--- config.mk ---
export PLATFORM = asap7
export DESIGN_NAME = wb_queue
export DESIGN_NICKNAME = d
export VERILOG_FILES = /design/src/rtl/wb_queue.sv
export SDC_FILE = /design/constraint.sdc
export NUM_CORES = 1
export LEC_CHECK = 0
export BUFFER_PORTS_ARGS = -buffer_cell BUFx2_ASAP7_75t_R
export CAP_MARGIN = 20
export CORE_MARGIN = 2
export CORE_UTILIZATION = 55
export CORNER = TC
export DETAILED_ROUTE_END_ITERATION = 10
export GPL_ROUTABILITY_DRIVEN = 0
export PLACE_DENSITY = 0.8
export SYNTH_ARGS = -nofsm -noshare
export SYNTH_HDL_FRONTEND = slang
export SYNTH_SLANG_ARGS = --single-unit
--- constraint.sdc ---
# times in ps, capacitances in fF
create_clock -name clock -period 1000 [get_ports clock]
set_input_delay 100 -clock clock [delete_from_list [all_inputs] [get_ports clock]]
set_output_delay 100 -clock clock [all_outputs]
set_load 2 [all_outputs]
--- src/rtl/wb_queue.sv ---
`default_nettype none
// ============================================================================
//  Module      : wb_queue
//  Description : Writeback queue between the pipeline and the register file.
//                Buffers {register, data} writebacks in a circular FIFO,
//                drains one entry per cycle unless the write port is held,
//                and forwards the newest pending value for two lookup
//                addresses. Register 0 requests are consumed and dropped.
//                Optional feature: define WBQ_COALESCE_EN to merge a push
//                into the newest pending entry for the same register.
//  Revision    : 1.0 - initial release
// ============================================================================
module wb_queue #(
    parameter int DEPTH = 4
) (
    input  logic                     clock,
    input  logic                     rst,
    input  logic                     in_valid,
    input  logic [4:0]               in_reg,
    input  logic [31:0]              in_data,
    output logic                     in_ready,
    input  logic                     wr_hold,
    output logic                     regWrite,
    output logic [4:0]               writeRegister,
    output logic [31:0]              writeData,
    input  logic [4:0]               lookupReg1,
    input  logic [4:0]               lookupReg2,
    output logic                     fwdHit1,
    output logic                     fwdHit2,
    output logic [31:0]              fwdData1,
    output logic [31:0]              fwdData2,
    output logic [$clog2(DEPTH):0]   level
);

    localparam int                 c_PTR_W = $clog2(DEPTH);
    localparam int                 c_LVL_W = c_PTR_W + 1;
    localparam logic [c_LVL_W-1:0] c_FULL  = c_LVL_W'(DEPTH);

    logic [c_PTR_W-1:0] r_head;
    logic [c_PTR_W-1:0] r_tail;
    logic [c_LVL_W-1:0] r_level;
    logic [4:0]         r_entryReg  [DEPTH];
    logic [31:0]        r_entryData [DEPTH];

    logic [c_PTR_W-1:0] w_slot [DEPTH];
    logic [DEPTH-1:0]   w_occ;
    logic               w_empty;
    logic               w_full;
    logic               w_pop;
    logic               w_accept;
    logic               w_writeEntry;
    logic               w_alloc;
    logic               w_coalesceMatch;
    logic               w_hit1;
    logic               w_hit2;
    logic [c_PTR_W-1:0] w_sel1;
    logic [c_PTR_W-1:0] w_sel2;

    assign w_empty = (r_level == '0);
    assign w_full  = (r_level == c_FULL);

    // Slot k holds the k-th oldest entry; it is live when k < level
    always_comb begin
        for (int k = 0; k < DEPTH; k++) begin
            w_slot[k] = r_head + c_PTR_W'(k);
            w_occ[k]  = (c_LVL_W'(k) < r_level);
        end
    end

    // Forwarding search, oldest to newest so the newest match wins
    always_comb begin
        w_hit1 = 1'b0;
        w_sel1 = '0;
        w_hit2 = 1'b0;
        w_sel2 = '0;
        for (int k = 0; k < DEPTH; k++) begin
            if (w_occ[k] && (lookupReg1 != 5'd0) && (r_entryReg[w_slot[k]] == lookupReg1)) begin
                w_hit1 = 1'b1;
                w_sel1 = w_slot[k];
            end
            if (w_occ[k] && (lookupReg2 != 5'd0) && (r_entryReg[w_slot[k]] == lookupReg2)) begin
                w_hit2 = 1'b1;
                w_sel2 = w_slot[k];
            end
        end
    end

`ifdef WBQ_COALESCE_EN
    logic               w_cHit;
    logic [c_PTR_W-1:0] w_cSel;
    logic               w_merge;

    // Newest pending entry targeting the incoming register
    always_comb begin
        w_cHit = 1'b0;
        w_cSel = '0;
        for (int k = 0; k < DEPTH; k++) begin
            if (w_occ[k] && (r_entryReg[w_slot[k]] == in_reg)) begin
                w_cHit = 1'b1;
                w_cSel = w_slot[k];
            end
        end
    end

    // A head leaving this cycle cannot absorb the write; allocate instead
    assign w_coalesceMatch = w_cHit && (in_reg != 5'd0) && !(w_pop && (w_cSel == r_head));
    assign in_ready        = !w_full || w_coalesceMatch;
    assign w_merge         = w_writeEntry && w_coalesceMatch;
`else
    assign w_coalesceMatch = 1'b0;
    assign in_ready        = !w_full;
`endif

    // A pop frees no slot for a same-cycle push: ready depends on level only
    assign w_accept     = in_valid && in_ready;
    assign w_writeEntry = w_accept && (in_reg != 5'd0);
    assign w_alloc      = w_writeEntry && !w_coalesceMatch;
    assign w_pop        = !w_empty && !wr_hold;

    // Entry storage; validity is tracked by the pointers, so no reset needed
    always_ff @(posedge clock) begin
        if (w_alloc) begin
            r_entryReg[r_tail]  <= in_reg;
            r_entryData[r_tail] <= in_data;
        end
`ifdef WBQ_COALESCE_EN
        else if (w_merge) begin
            r_entryData[w_cSel] <= in_data;
        end
`endif
    end

    // Pointer and occupancy bookkeeping, cleared asynchronously
    always_ff @(posedge clock or negedge rst) begin
        if (!rst) begin
            r_head  <= '0;
            r_tail  <= '0;
            r_level <= '0;
        end else begin
            if (w_alloc) begin
                r_tail <= r_tail + 1'b1;
            end
            if (w_pop) begin
                r_head <= r_head + 1'b1;
            end
            case ({w_alloc, w_pop})
                2'b10:   r_level <= r_level + 1'b1;
                2'b01:   r_level <= r_level - 1'b1;
                default: r_level <= r_level;
            endcase
        end
    end

    // Register-file write port and forwarding outputs
    always_comb begin
        regWrite      = w_pop;
        writeRegister = w_empty ? 5'd0  : r_entryReg[r_head];
        writeData     = w_empty ? 32'd0 : r_entryData[r_head];
        fwdHit1       = w_hit1;
        fwdHit2       = w_hit2;
        fwdData1      = w_hit1 ? r_entryData[w_sel1] : 32'd0;
        fwdData2      = w_hit2 ? r_entryData[w_sel2] : 32'd0;
        level         = r_level;
    end

endmodule
`default_nettype wire

# Word level (Yosys, flattened, before mapping)
# Memory sizes are Yosys's and may differ from the RTL's.
# Cells that the tools add are included.
[totals]
ramBits = 148
reg_bits = 7
mem_count = 2
input_bits = 51
word_cells = 76
[mem_list]
columns = ["name", "words", "word_bits", "read_ports", "rd_ports_with_merged_regs", "write_ports", "line", "rtl"]
rows = [
  ["r_entryData", 4, 32, 3, 0, 1, "43", "logic [31:0] r_entryData [DEPTH];"],
  ["r_entryReg", 4, 5, 4, 0, 1, "42", "logic [4:0] r_entryReg [DEPTH];"],
]
[op_classes]
order_cmp = 4
add_sub_neg = 6
n_mux = 23
n_reduce_logical = 27
n_eq_ne = 11
[op_table]
columns = ["operator", "count"]
rows = [
  ["two-way mux 32 bit", 3],
  ["== test 5 bit", 8],
  ["logical AND 1 bit", 19],
  ["two-way mux 2 bit", 8],
  ["nonzero test 5 bit", 3],
  ["two-way mux 1 bit", 10],
  ["< comparator 1 x 3 -> 1 bit, first input constant", 2],
  ["< comparator 2 x 3 -> 1 bit, first input constant", 2],
  ["case mux 3 bit (2 select lines)", 1],
  ["two-way mux 5 bit", 1],
  ["adder 2 x 1 -> 2 bit, second input constant", 2],
  ["adder 2 bit, second input constant", 2],
  ["adder 3 x 1 -> 3 bit, second input constant", 1],
  ["== test 3 bit, second input constant", 1],
  ["zero test 1 bit", 3],
  ["zero test 3 bit", 1],
  ["subtractor 3 x 1 -> 3 bit, second input constant", 1],
  ["== test 2 x 1 -> 1 bit, second input constant", 1],
  ["== test 2 bit, second input constant", 1],
  ["nonzero test 2 bit", 1],
]

# Longest topological paths before layout
# Gate-level depths: netlist of the first run.
# An unclocked memory read counts as a cell.
[logic_depth]
word_depth = 9
mapped_depth = 13

# Worst setup path after synthesis of the first run
# OpenSTA, ideal clock, no wires.
[synth_path]
path_type = "input port to output port"
from = "input lookupReg1[4]"
to = "output fwdData1[10]"
arrival_ps = 439.7
stages = 11
setup_slack_ps = 460.3
t_required_ps = 900.0
cell_sequence = "BUFx2 > OR4x1 > NOR2x1 > OR2x2 > OR3x1 > OR4x1 > OA211x2 > AOI21x1 > OA211x2 > BUFx2 > AO33x2"
[synth_between]
elab_chain_len = 9
elab_cells_between_ends = 23
cone_classes = "eq/ne (4); mux (9); reduce/logical (9); memory (1)"
[synth_lines]
columns = ["item", "line", "rtl"]
rows = [
  ["start, declared", "26", "input logic [4:0] lookupReg1,"],
  ["nonzero test 5 bit", "77", "if (w_occ[k] && (lookupReg1 != 5'd0) && (r_entryReg[w_slot[k]] == lookupReg1)) begin"],
  ["logical AND 1 bit (2 in series)", "77", ""],
  ["two-way mux 2 bit (4 in series)", "77", ""],
  ["memory read (4 x 32 bit)", "n/a", ""],
  ["two-way mux 32 bit *", "161", "fwdData1 = w_hit1 ? r_entryData[w_sel1] : 32'd0;"],
  ["end, declared", "30", "output logic [31:0] fwdData1,"],
]
# Every way passes the cells marked *; elsewhere a longest branch is shown, timed or not.

# Worst setup path after layout of the first run
[layout_path]
from = "register r_head[1]"
to = "output fwdData2[3]"
[layout_between]
elab_chain_len = 9
elab_cells_between_ends = 22
cone_classes = "add/sub (3); eq/ne (4); mux (9); reduce/logical (4); memory (2)"
[layout_lines]
columns = ["item", "line", "rtl"]
rows = [
  ["start, declared", "39", "logic [c_PTR_W-1:0] r_head;"],
  ["start signal, assigned", "144", "r_head <= r_head + 1'b1;"],
  ["adder 2 x 1 -> 2 bit or memory read (4 x 5 bit) (tied branches)", "n/a", ""],
  ["memory read (4 x 5 bit) or == test 5 bit (tied branches)", "n/a", ""],
  ["== test 5 bit or logical AND 1 bit (tied branches)", "81", "if (w_occ[k] && (lookupReg2 != 5'd0) && (r_entryReg[w_slot[k]] == lookupReg2)) begin"],
  ["logical AND 1 bit or two-way mux 2 bit (tied branches)", "81", ""],
  ["two-way mux 2 bit (3 in series)", "81", ""],
  ["memory read (4 x 32 bit)", "n/a", ""],
  ["two-way mux 32 bit *", "162", "fwdData2 = w_hit2 ? r_entryData[w_sel2] : 32'd0;"],
  ["end, declared", "31", "output logic [31:0] fwdData2,"],
]
# Marked as above.

==> impl_metrics.json, run 1 <==
{
  "p_per_area_mw_per_mm2": 10500,
  "die_w_um": 21.6,
  "layout-drive-gt1-share_pct": 32.2,
  "swShare_pct": 42.6,
  "clk_pin_slew_ps": 17,
  "rsz0062_at_grt": "false",
  "fmaxAchievable_mhz": 1090,
  "routed_wl_um": 4170,
  "crit_slowest_cell": "OA211x2",
  "yosysWarnings": 1,
  "m3_length_um": 2030,
  "path_cells": "INVx2 -> OA211x2 -> OR3x1 -> AO22x1 -> OR4x1 -> OA211x2 -> BUFx10 -> OR3x1 -> AO33x2 -> BUFx2",
  "die_area_um2": 468,
  "io_buffer_count": 158,
  "timing.rr.start": "level[0]$_DFFE_PN0P_",
  "fin_tns_setup_ps": 0,
  "num_rows": 64,
  "routed_via_density": 8.27,
  "cp-end-kind": "output pin",
  "dp_hpwl_um": 2740,
  "stdcell_count": 1639,
  "yosysTopAreaCell": "DFFHQNx1",
  "power.share.combinational_pct": 63.5,
  "finalHoldViolCount": 0,
  "crit_fanout": 128,
  "cp_data_required_time_ps": 900,
  "yosys.cell_types.count": 41,
  "wl_m2_um": 1460,
  "async_flop_share_pct": 4.52,
  "initialDrtViolationCount": 335,
  "via_count": 13554,
  "cts_resized": 0,
  "global_route.overflow_total": 0,
  "syn_to_final_growth_pct": 7.02,
  "coreArea_um2": 303,
  "top_level_ports": 159,
  "synthFlopType": "DFFHQNx1",
  "diodes": 0,
  "setup_ws_ps": 79.9,
  "outcome": "finished with violations",
  "grt_max_degree": 129,
  "ir_drop_v": 0.00294,
  "synthTopCellsByArea": "DFFHQNx1, NAND2x1, AO21x1",
  "yosys-top-cells-count": "NAND2x1, AO21x1, NOR2x1, DFFHQNx1, BUFx2",
  "syn_inst": 1439,
  "clock-sinks": 155,
  "placed_cells": 1607,
  "hold_ws_ps": 6.94,
  "grt_usage_pct": 10.5,
  "hold_path.class": "input pin to asynchronous set/reset pin",
  "grt_pass1_wl_um": 6340,
  "drv_slew": 76,
  "regToRegEndpoint": "r_entryReg[2][2]$_DFFE_PP_",
  "violations": "slew limit",
  "firstDrtPassIters": 4,
  "crit_type": "flop to output pin",
  "die_h_um": 21.6,
  "timing.final.crit_share_pct": 92.0,
  "post-cts-setup-buffers": 0,
  "cp_data_arrival_time_ps": 820,
  "relSlewSlack_pct": -39.1,
  "p_leak_uw": 0.153,
  "layout.nets": 1549,
  "yosysTopAreaCellShare_pct": 25.2,
  "avgRoutedWirePerCell_um": 2.54,
  "root_buffer": "BUFx4",
  "initial_core_util_pct": 56.4,
  "cts_made_buffers": 17,
  "cap_violations": 0,
  "drc_errors": 0,
  "cts_tree": "done",
  "setup_viol": 0,
  "cts_hold_buffers": 0,
  "clk_latency_ps": 86,
  "p_sw_uw": 817,
  "r2r_slack_ps": 485,
  "reg2reg_depth": 7,
  "antenna_left": 0,
  "min_period_ps": 920,
  "m4_length_um": 542,
  "cts_htree_levels": 4,
  "ys_seq_area_share_pct": 26.8,
  "finClkSkew_ps": 5.43,
  "p_int_uw": 1100,
  "first_global_vias": 12019,
  "syn_avg_cell_area_um2": 0.119,
  "p_seq_share_pct": 25.8,
  "post-place-ws_ps": 243,
  "syn_area_um2": 171,
  "cts.path.max_buffers": 2,
  "pwr-share-clk_pct": 10.7,
  "start_kind": "flop",
  "post-synth-top-count-cell": "NAND2x1",
  "crit_path_max_incr_delay_ps": 101,
  "tightest_slew_ps": 445,
  "synth.ff_latch_count": 155
}
==> flip-flops by register name (all words and copies together) (netlist names) <==
signal,flops
r_head,2
level,3
r_entryData,128
r_entryReg,20
r_tail,2
==> worst max-delay path by stage <==
stage | from | end | cells past startpoint
floorplan | lookupReg1[4] | fwdData1[10] | 11
global placement | r_head[1]$_DFFE_PN0P_ | fwdData2[12] | 11
detailed placement | r_head[1]$_DFFE_PN0P_ | fwdData2[12] | 11
CTS | r_head[1]$_DFFE_PN0P_ | fwdData2[3] | 11
global route | r_head[0]$_DFFE_PN0P_ | fwdData2[15] | 12
finish | r_head[1]$_DFFE_PN0P_ | fwdData2[3] | 10
==> per-layer routing <==
layer | vias to the layer above | GRT usage, %
M5 | 2 | 2.21
M7 | - | 0
M3 | 969 | 21.6
M1 | 5166 | -
M2 | 7297 | 23.3
M6 | 0 | 0
M4 | 120 | 3.43
==> layout by cell type, fill, tap and decap left out, types with 7 or more instances in the layout <==
master	n
AND2x2	17
AND3x1	11
AO21x1	165
AO33x2	64
AOI211x1	7
BUFx10	18
BUFx2	159
BUFx3	13
DFFASRHQNx1	7
DFFHQNx1	148
INVx1	85
NAND2x1	211
NOR2x1	161
NOR3x1	8
OA211x2	89
OA21x2	48
OAI21x1	78
OR2x2	8
OR3x1	94
OR4x1	7
TIEHIx1	7
XNOR2x2	39
XOR2x2	7
==> cell type report <==
type                       instances  area, um2
clock buffer                      24       5.51
clock inverter                     8       1.90
fill                            1576        120
inverter                          87       3.88
multi-input combinational       1056        109
sequential                       155       45.8
tap                              128       3.73
tie                                7      0.306
timing repair buffer             174       13.2
==> power groups by stage <==
| stage | registers, uW | clock network, uW | logic (uW) |
|---|---|---|---|
| global route | 503 | 212 | 1270 |
| CTS | 495 | 206 | 1210 |
| floorplan | 484 | 0 | 1030 |
| detailed placement | 501 | 0 | 1210 |
| global placement | 501 | 0 | 1200 |
| finish | 495 | 205 | 1220 |
==> critical path: cells and delay by family, from the launching register on <==
kind	cells	cell delay [ps]
DFF	1	63
buffers and inverters	3	152
and+or+nand+nor	3	151
AOI/OAI and AO/OA	4	217
==> kinds of logic (layout without fill, tap and decap cells) <==
family	count (synthesis)	after routing	synth area share [%]
XOR/XNOR	46	46	4.31
AO/OA/AOI/OAI	482	482	31.6
flip-flops	155	155	26.8
other	1	7	0.0256
buffers and inverters	227	293	9.60
AND/OR/NAND/NOR	528	528	27.6
==> per-stage QoR <==
stage / utilization [%] / area, um2 / total power (uW)
after floorplan: - / 171 / 1520
final: 60.4 / 183 / 1920
after global routing: 60.4 / 183 / 1990
after global placement: 57.9 / 176 / 1700
after detailed placement: 57.9 / 176 / 1710
after CTS: 60.4 / 183 / 1920
Power figures use the tool's default switching activity.
==> run 2: changes to the inputs <==
CORE_UTILIZATION = 54   (was 55)
PLACE_DENSITY = 0.81   (was 0.8)
clock period = 760 ps   (was 1000 ps; I/O delays follow)
==> run 2 against run 1 <==
The flow now finishes without violations. Non-clock buffer count up 17. Clock-buffer cell count shrank 2. Clock power is 8% higher. Routed wire length grew 0.67%. Global-route usage decreased by 0.16 points. Combinational power increased by 32%. Clock skew rose by 1.9 ps. Design area increased by 0.14%. Largest cell class unchanged.
==> impl_metrics.json, run 2 (synthesis gave the netlist of run 1 again) <==
{
  "outcome": "complete, no violations",
  "pwr-share-clk_pct": 8.9,
  "setup_viol": 0,
  "hold_path.class": "input pin to flop",
  "start_kind": "flop",
  "finClkSkew_ps": 7.37,
  "min_period_ps": 734,
  "die_w_um": 21.8,
  "crit_type": "flop to output pin",
  "mostFrequentLayoutCells": "NAND2x1, AO21x1, NOR2x1, BUFx2, DFFHQNx1",
  "cp-end-kind": "output pin",
  "layout.nets": 1566,
  "clk_pin_slew_ps": 20,
  "p_per_area_mw_per_mm2": 13600,
  "first_global_vias": 11992,
  "cp_data_arrival_time_ps": 658,
  "fin_tns_setup_ps": 0,
  "antenna_left": 0,
  "die_h_um": 21.8,
  "io_buffer_count": 158,
  "swShare_pct": 43.3,
  "critical-path-top-delay-family": "compound AO/OA/AOI/OAI gates",
  "post-place-ws_ps": 107,
  "grt_usage_pct": 10.3,
  "via_count": 13634,
  "power.share.combinational_pct": 64.7,
  "cp_data_required_time_ps": 684,
  "p_int_uw": 1410,
  "p_seq_share_pct": 26.4,
  "drc_errors": 0,
  "clock-sinks": 155,
  "clk_latency_ps": 86,
  "diodes": 0,
  "global_route.overflow_total": 0,
  "die_area_um2": 475,
  "grt_max_degree": 75,
  "cts_htree_levels": 4,
  "p_sw_uw": 1080,
  "avgRoutedWirePerCell_um": 2.53,
  "num-fill-cells": 1669,
  "initialDrtViolationCount": 280,
  "dp_hpwl_um": 2870,
  "root_buffer": "BUFx4",
  "cap_violations": 0,
  "num_rows": 65,
  "ir_drop_v": 0.00328,
  "setup_ws_ps": 25.6,
  "coreArea_um2": 311,
  "regMostFlops": "r_entryData",
  "path_cells": "BUFx6f -> OA211x2 -> NOR2x1 -> XNOR2x2 -> OR5x1 -> OAI21x1 -> AO22x2 -> BUFx6f -> NAND2x1 -> AO33x2 -> BUFx2",
  "top_level_ports": 159,
  "tightest_slew_ps": 267,
  "initial_core_util_pct": 55.0,
  "cp_num_buf_inv": 3,
  "crit_top_cell": "BUFx6f",
  "firstDrtPassIters": 4,
  "rsz0062_at_grt": "false",
  "routed_via_density": 8.22,
  "routed_wl_um": 4200,
  "fmaxAchievable_mhz": 1360,
  "crit_fanout": 66,
  "drv_slew": 0,
  "cts_tree": "done",
  "largest_reg_flops": 128,
  "grt_pass1_wl_um": 6440,
  "crit_path_max_incr_delay_ps": 72,
  "cts.path.max_buffers": 2,
  "finalHoldViolCount": 0,
  "layout_commonest_cell": "NAND2x1",
  "crit_slowest_cell": "DFFASRHQNx1",
  "relSlewSlack_pct": 16.7,
  "syn_to_final_growth_pct": 7.17,
  "layout-drive-gt1-share_pct": 33.0,
  "timing.final.crit_share_pct": 96.6,
  "cts_made_buffers": 17,
  "p_leak_uw": 0.154
}
==> run 2: what timing repair did <==
item / CTS / global route
setup buffers: 0 / 2
hold buffers: 2 / 0
endpoints found under the hold margin: 7 / 0
gates resized for setup: 0 / 1
endpoints found under the setup margin: 0 / 34
==> run 2: power groups by stage <==
stage	registers (uW)	clock network [uW]	logic (uW)
2_1_floorplan	637	0	1360
3_3_place_gp	665	0	1590
3_5_place_dp	665	0	1600
4_1_cts	658	222	1610
5_1_grt	664	229	1690
6_report	656	221	1610
==> run 2: final cells by class <==
type / count / area, um2 / area share (%)
multi-input cells: 1056 / 109 / 59.3
flip-flops and latches: 155 / 45.8 / 25.0
repair buffers: 191 / 15.2 / 8.29
clock buffers: 22 / 4.14 / 2.26
inverters: 87 / 3.89 / 2.12
well taps: 130 / 3.79 / 2.07
clock inverters: 10 / 1.40 / 0.764
tie cells: 7 / 0.306 / 0.167
==> run 2: through the flow <==
| stage | hold WS (ps) | total power (uW) | utilization [%] | std cells | area [um2] |
|---|---|---|---|---|---|
| after global placement | 75.0 | 2250 | 57.1 | 1622 | 177 |
| after CTS | 12.3 | 2490 | 58.9 | 1656 | 183 |
| after floorplan | 54.8 | 1990 | - | 1445 | 171 |
| final | 13.6 | 2490 | 59.0 | 1658 | 183 |
| after global routing | 9.36 | 2580 | 59.0 | 1658 | 183 |
| after detailed placement | 75.3 | 2270 | 57.1 | 1622 | 177 |
==> run 2: routing by layer <==
metal,global-route usage [%],wire length (um),up-vias
M1,-,-,5200
M6,0,0,0
M5,2.87,165,0
M3,20.7,2010,1021
M2,23.3,1500,7277
M4,3.06,517,136
M7,0,0,-
==> run 2: path summary, 6_finish.rpt <==
check                      slack [ps]                       start                      endpoint  cells past startpoint
max                                26       r_head[1]$_DFFE_PN0P_                  fwdData1[17]                     11
min in group asynchronous          14                         rst          level[1]$_DFFE_PN0P_                      3
max reg2reg                       292        level[0]$_DFFE_PN0P_  r_entryData[1][20]$_DFFE_PP_                      8
min                                14                  in_data[7]   r_entryData[3][7]$_DFFE_PP_                      2
min reg2reg                        76  r_entryReg[2][2]$_DFFE_PP_    r_entryReg[2][2]$_DFFE_PP_                      2
max in group asynchronous         723                         rst         r_tail[1]$_DFFE_PN0P_                      3
==> run 3: changes to the inputs <==
CORE_UTILIZATION = 55   (was 54)
CTS_BUF_LIST = BUFx8_ASAP7_75t_R   (was unset)
PLACE_DENSITY = 0.8   (was 0.81)
RECOVER_POWER = 50   (was unset)
==> run 3 against run 2 <==
The run now ends with slew limit unresolved. Clock-buffer cell count down 5. Via count down 1.1%. Critical endpoint is now fwdData2[19]. Critical path type unchanged. Power down 1.4%. Largest power group unchanged. Critical path depth up 1.
==> impl_metrics.json, run 3 (synthesis gave the netlist of run 1 again) <==
{
  "start_kind": "flop",
  "cp_num_buf_inv": 4,
  "firstDrtPassIters": 4,
  "clk_pin_slew_ps": 20,
  "grt.busiest_layer": "M2",
  "rsz0062_at_grt": "false",
  "layout.nets": 1557,
  "cp-end-kind": "output pin",
  "tightest_slew_ps": 372,
  "p_leak_uw": 0.151,
  "dp_hpwl_um": 2820,
  "r2r_slack_ps": 266,
  "clk_latency_ps": 66,
  "avgRoutedWirePerCell_um": 2.51,
  "die_h_um": 21.6,
  "multiInputGateArea_um2": 109,
  "mostFrequentLayoutCells": "NAND2x1, AO21x1, BUFx2",
  "cp_data_required_time_ps": 684,
  "min_period_ps": 728,
  "layout_commonest_cell": "NAND2x1",
  "m2_usage_pct": 23.9,
  "num-fill-cells": 1636,
  "largest_reg_flops": 128,
  "setup_viol": 0,
  "post-cts-setup-buffers": 0,
  "cts_tree": "done",
  "finalHoldViolCount": 0,
  "num_rows": 64,
  "fmaxAchievable_mhz": 1370,
  "routed_wl_um": 4140,
  "diodes": 0,
  "first_global_vias": 11829,
  "crit_path_max_incr_delay_ps": 63,
  "crit_fanout": 68,
  "grt_usage_pct": 10.4,
  "reg2reg_depth": 8,
  "ir_drop_v": 0.00407,
  "regMostFlops": "r_entryData",
  "violations": "slew limit",
  "power_uw": 2450,
  "drv_slew": 75,
  "global_route.overflow_total": 0,
  "io_buffer_count": 158,
  "coreArea_um2": 303,
  "initialDrtViolationCount": 369,
  "hold_path.class": "input pin to asynchronous set/reset pin",
  "crit_type": "flop to output pin",
  "outcome": "finished with violations",
  "grt_util_m3_pct": 21.1,
  "die_area_um2": 468,
  "top_level_ports": 159,
  "hold_ws_ps": 17.6,
  "fin_tns_setup_ps": 0,
  "regToRegEndpoint": "r_entryData[3][12]$_DFFE_PP_",
  "root_buffer": "BUFx8",
  "syn_to_final_growth_pct": 6.57,
  "die_w_um": 21.6,
  "grt_pass1_wl_um": 6290,
  "ff_latch_area_um2": 45.8,
  "layout-drive-gt1-share_pct": 32.5,
  "path_cells": "BUFx6f -> INVx5 -> AO21x1 -> XNOR2x2 -> AO221x1 -> AO221x1 -> AND3x1 -> OA21x2 -> BUFx6f -> OR3x1 -> AO33x2 -> BUFx2",
  "cts_made_buffers": 17,
  "timing.final.crit_share_pct": 95.8,
  "grt_use_m4_pct": 3.02,
  "clock-sinks": 155,
  "timing.rr.start": "level[0]$_DFFE_PN0P_",
  "routed_via_density": 8.19,
  "critical-path-top-delay-family": "compound AO/OA/AOI/OAI gates",
  "antenna_left": 0,
  "cp_data_arrival_time_ps": 652,
  "initial_core_util_pct": 56.4,
  "relSlewSlack_pct": -16.4,
  "crit_slowest_cell": "DFFASRHQNx1",
  "cts.path.max_buffers": 2,
  "grt_max_degree": 135,
  "cts_htree_levels": 4,
  "p_per_area_mw_per_mm2": 13500,
  "finClkSkew_ps": 5.50,
  "cap_violations": 0,
  "drc_errors": 0,
  "via_count": 13486
}
## run 3: worst register-to-register path, stage by stage, from the launching register on
cell         delay (ps)
DFFASRHQNx1          83
INVx1                40
OR3x1                33
NAND3x1              24
NOR2x1               23
AND2x2               64
BUFx2               125
NOR2x1               66
AO21x1               29
## run 3: how the worst max path moves through the flow
| stage | cells after the start | from | slack, ps | endpoint |
|---|---|---|---|---|
| finish | 12 | r_head[0]$_DFFE_PN0P_ | 32 | fwdData2[19] |
| CTS | 10 | r_head[1]$_DFFE_PN0P_ | 67 | fwdData1[10] |
| global route | 10 | r_head[1]$_DFFE_PN0P_ | 42 | fwdData1[10] |
| global placement | 10 | r_head[1]$_DFFE_PN0P_ | 145 | fwdData1[16] |
| floorplan | 13 | r_head[0]$_DFFE_PN0P_ | 261 | fwdData2[10] |
| detailed placement | 10 | r_head[1]$_DFFE_PN0P_ | 141 | fwdData1[10] |
## run 3: power breakdown
group / leakage, uW / internal [uW] / switching [uW]
Clock: 0.00607 / 88.7 / 107
Combinational: 0.109 / 814 / 788
Sequential: 0.0353 / 473 / 183
Total: 0.151 / 1380 / 1080
## run 3: layer usage
metal | routed length [um] | part of all wire (%)
M3 | 2020 | 49
M6 | 0 | 0
M5 | 136 | 3.3
M2 | 1480 | 36
M7 | 0 | 0
M4 | 505 | 12
## run 3: area by class of cell
type / instances / share of cell area (%)
clock inverter: 14 / 1.54
clock buffer: 17 / 1.63
sequential: 155 / 25.1
timing repair buffer: 182 / 7.69
multi-input combinational: 1056 / 59.7
tie: 7 / 0.168
inverter: 87 / 2.13
tap: 128 / 2.05
## run 3: through the flow
stage,std cells,setup slack (ps),utilization [%],cell area [um2]
2_1_floorplan,1445,261,-,171
3_3_place_gp,1614,145,58.2,177
3_5_place_dp,1614,141,58.2,177
4_1_cts,1645,67.1,60.1,182
5_1_grt,1646,41.9,60.1,182
6_report,1646,32.0,60.1,182
## run 3: timing repair
| item | CTS | global route |
|---|---|---|
| hold buffers | 0 | 1 |
| gates resized for setup | 0 | 0 |
| hold endpoints to repair | 0 | 2 |
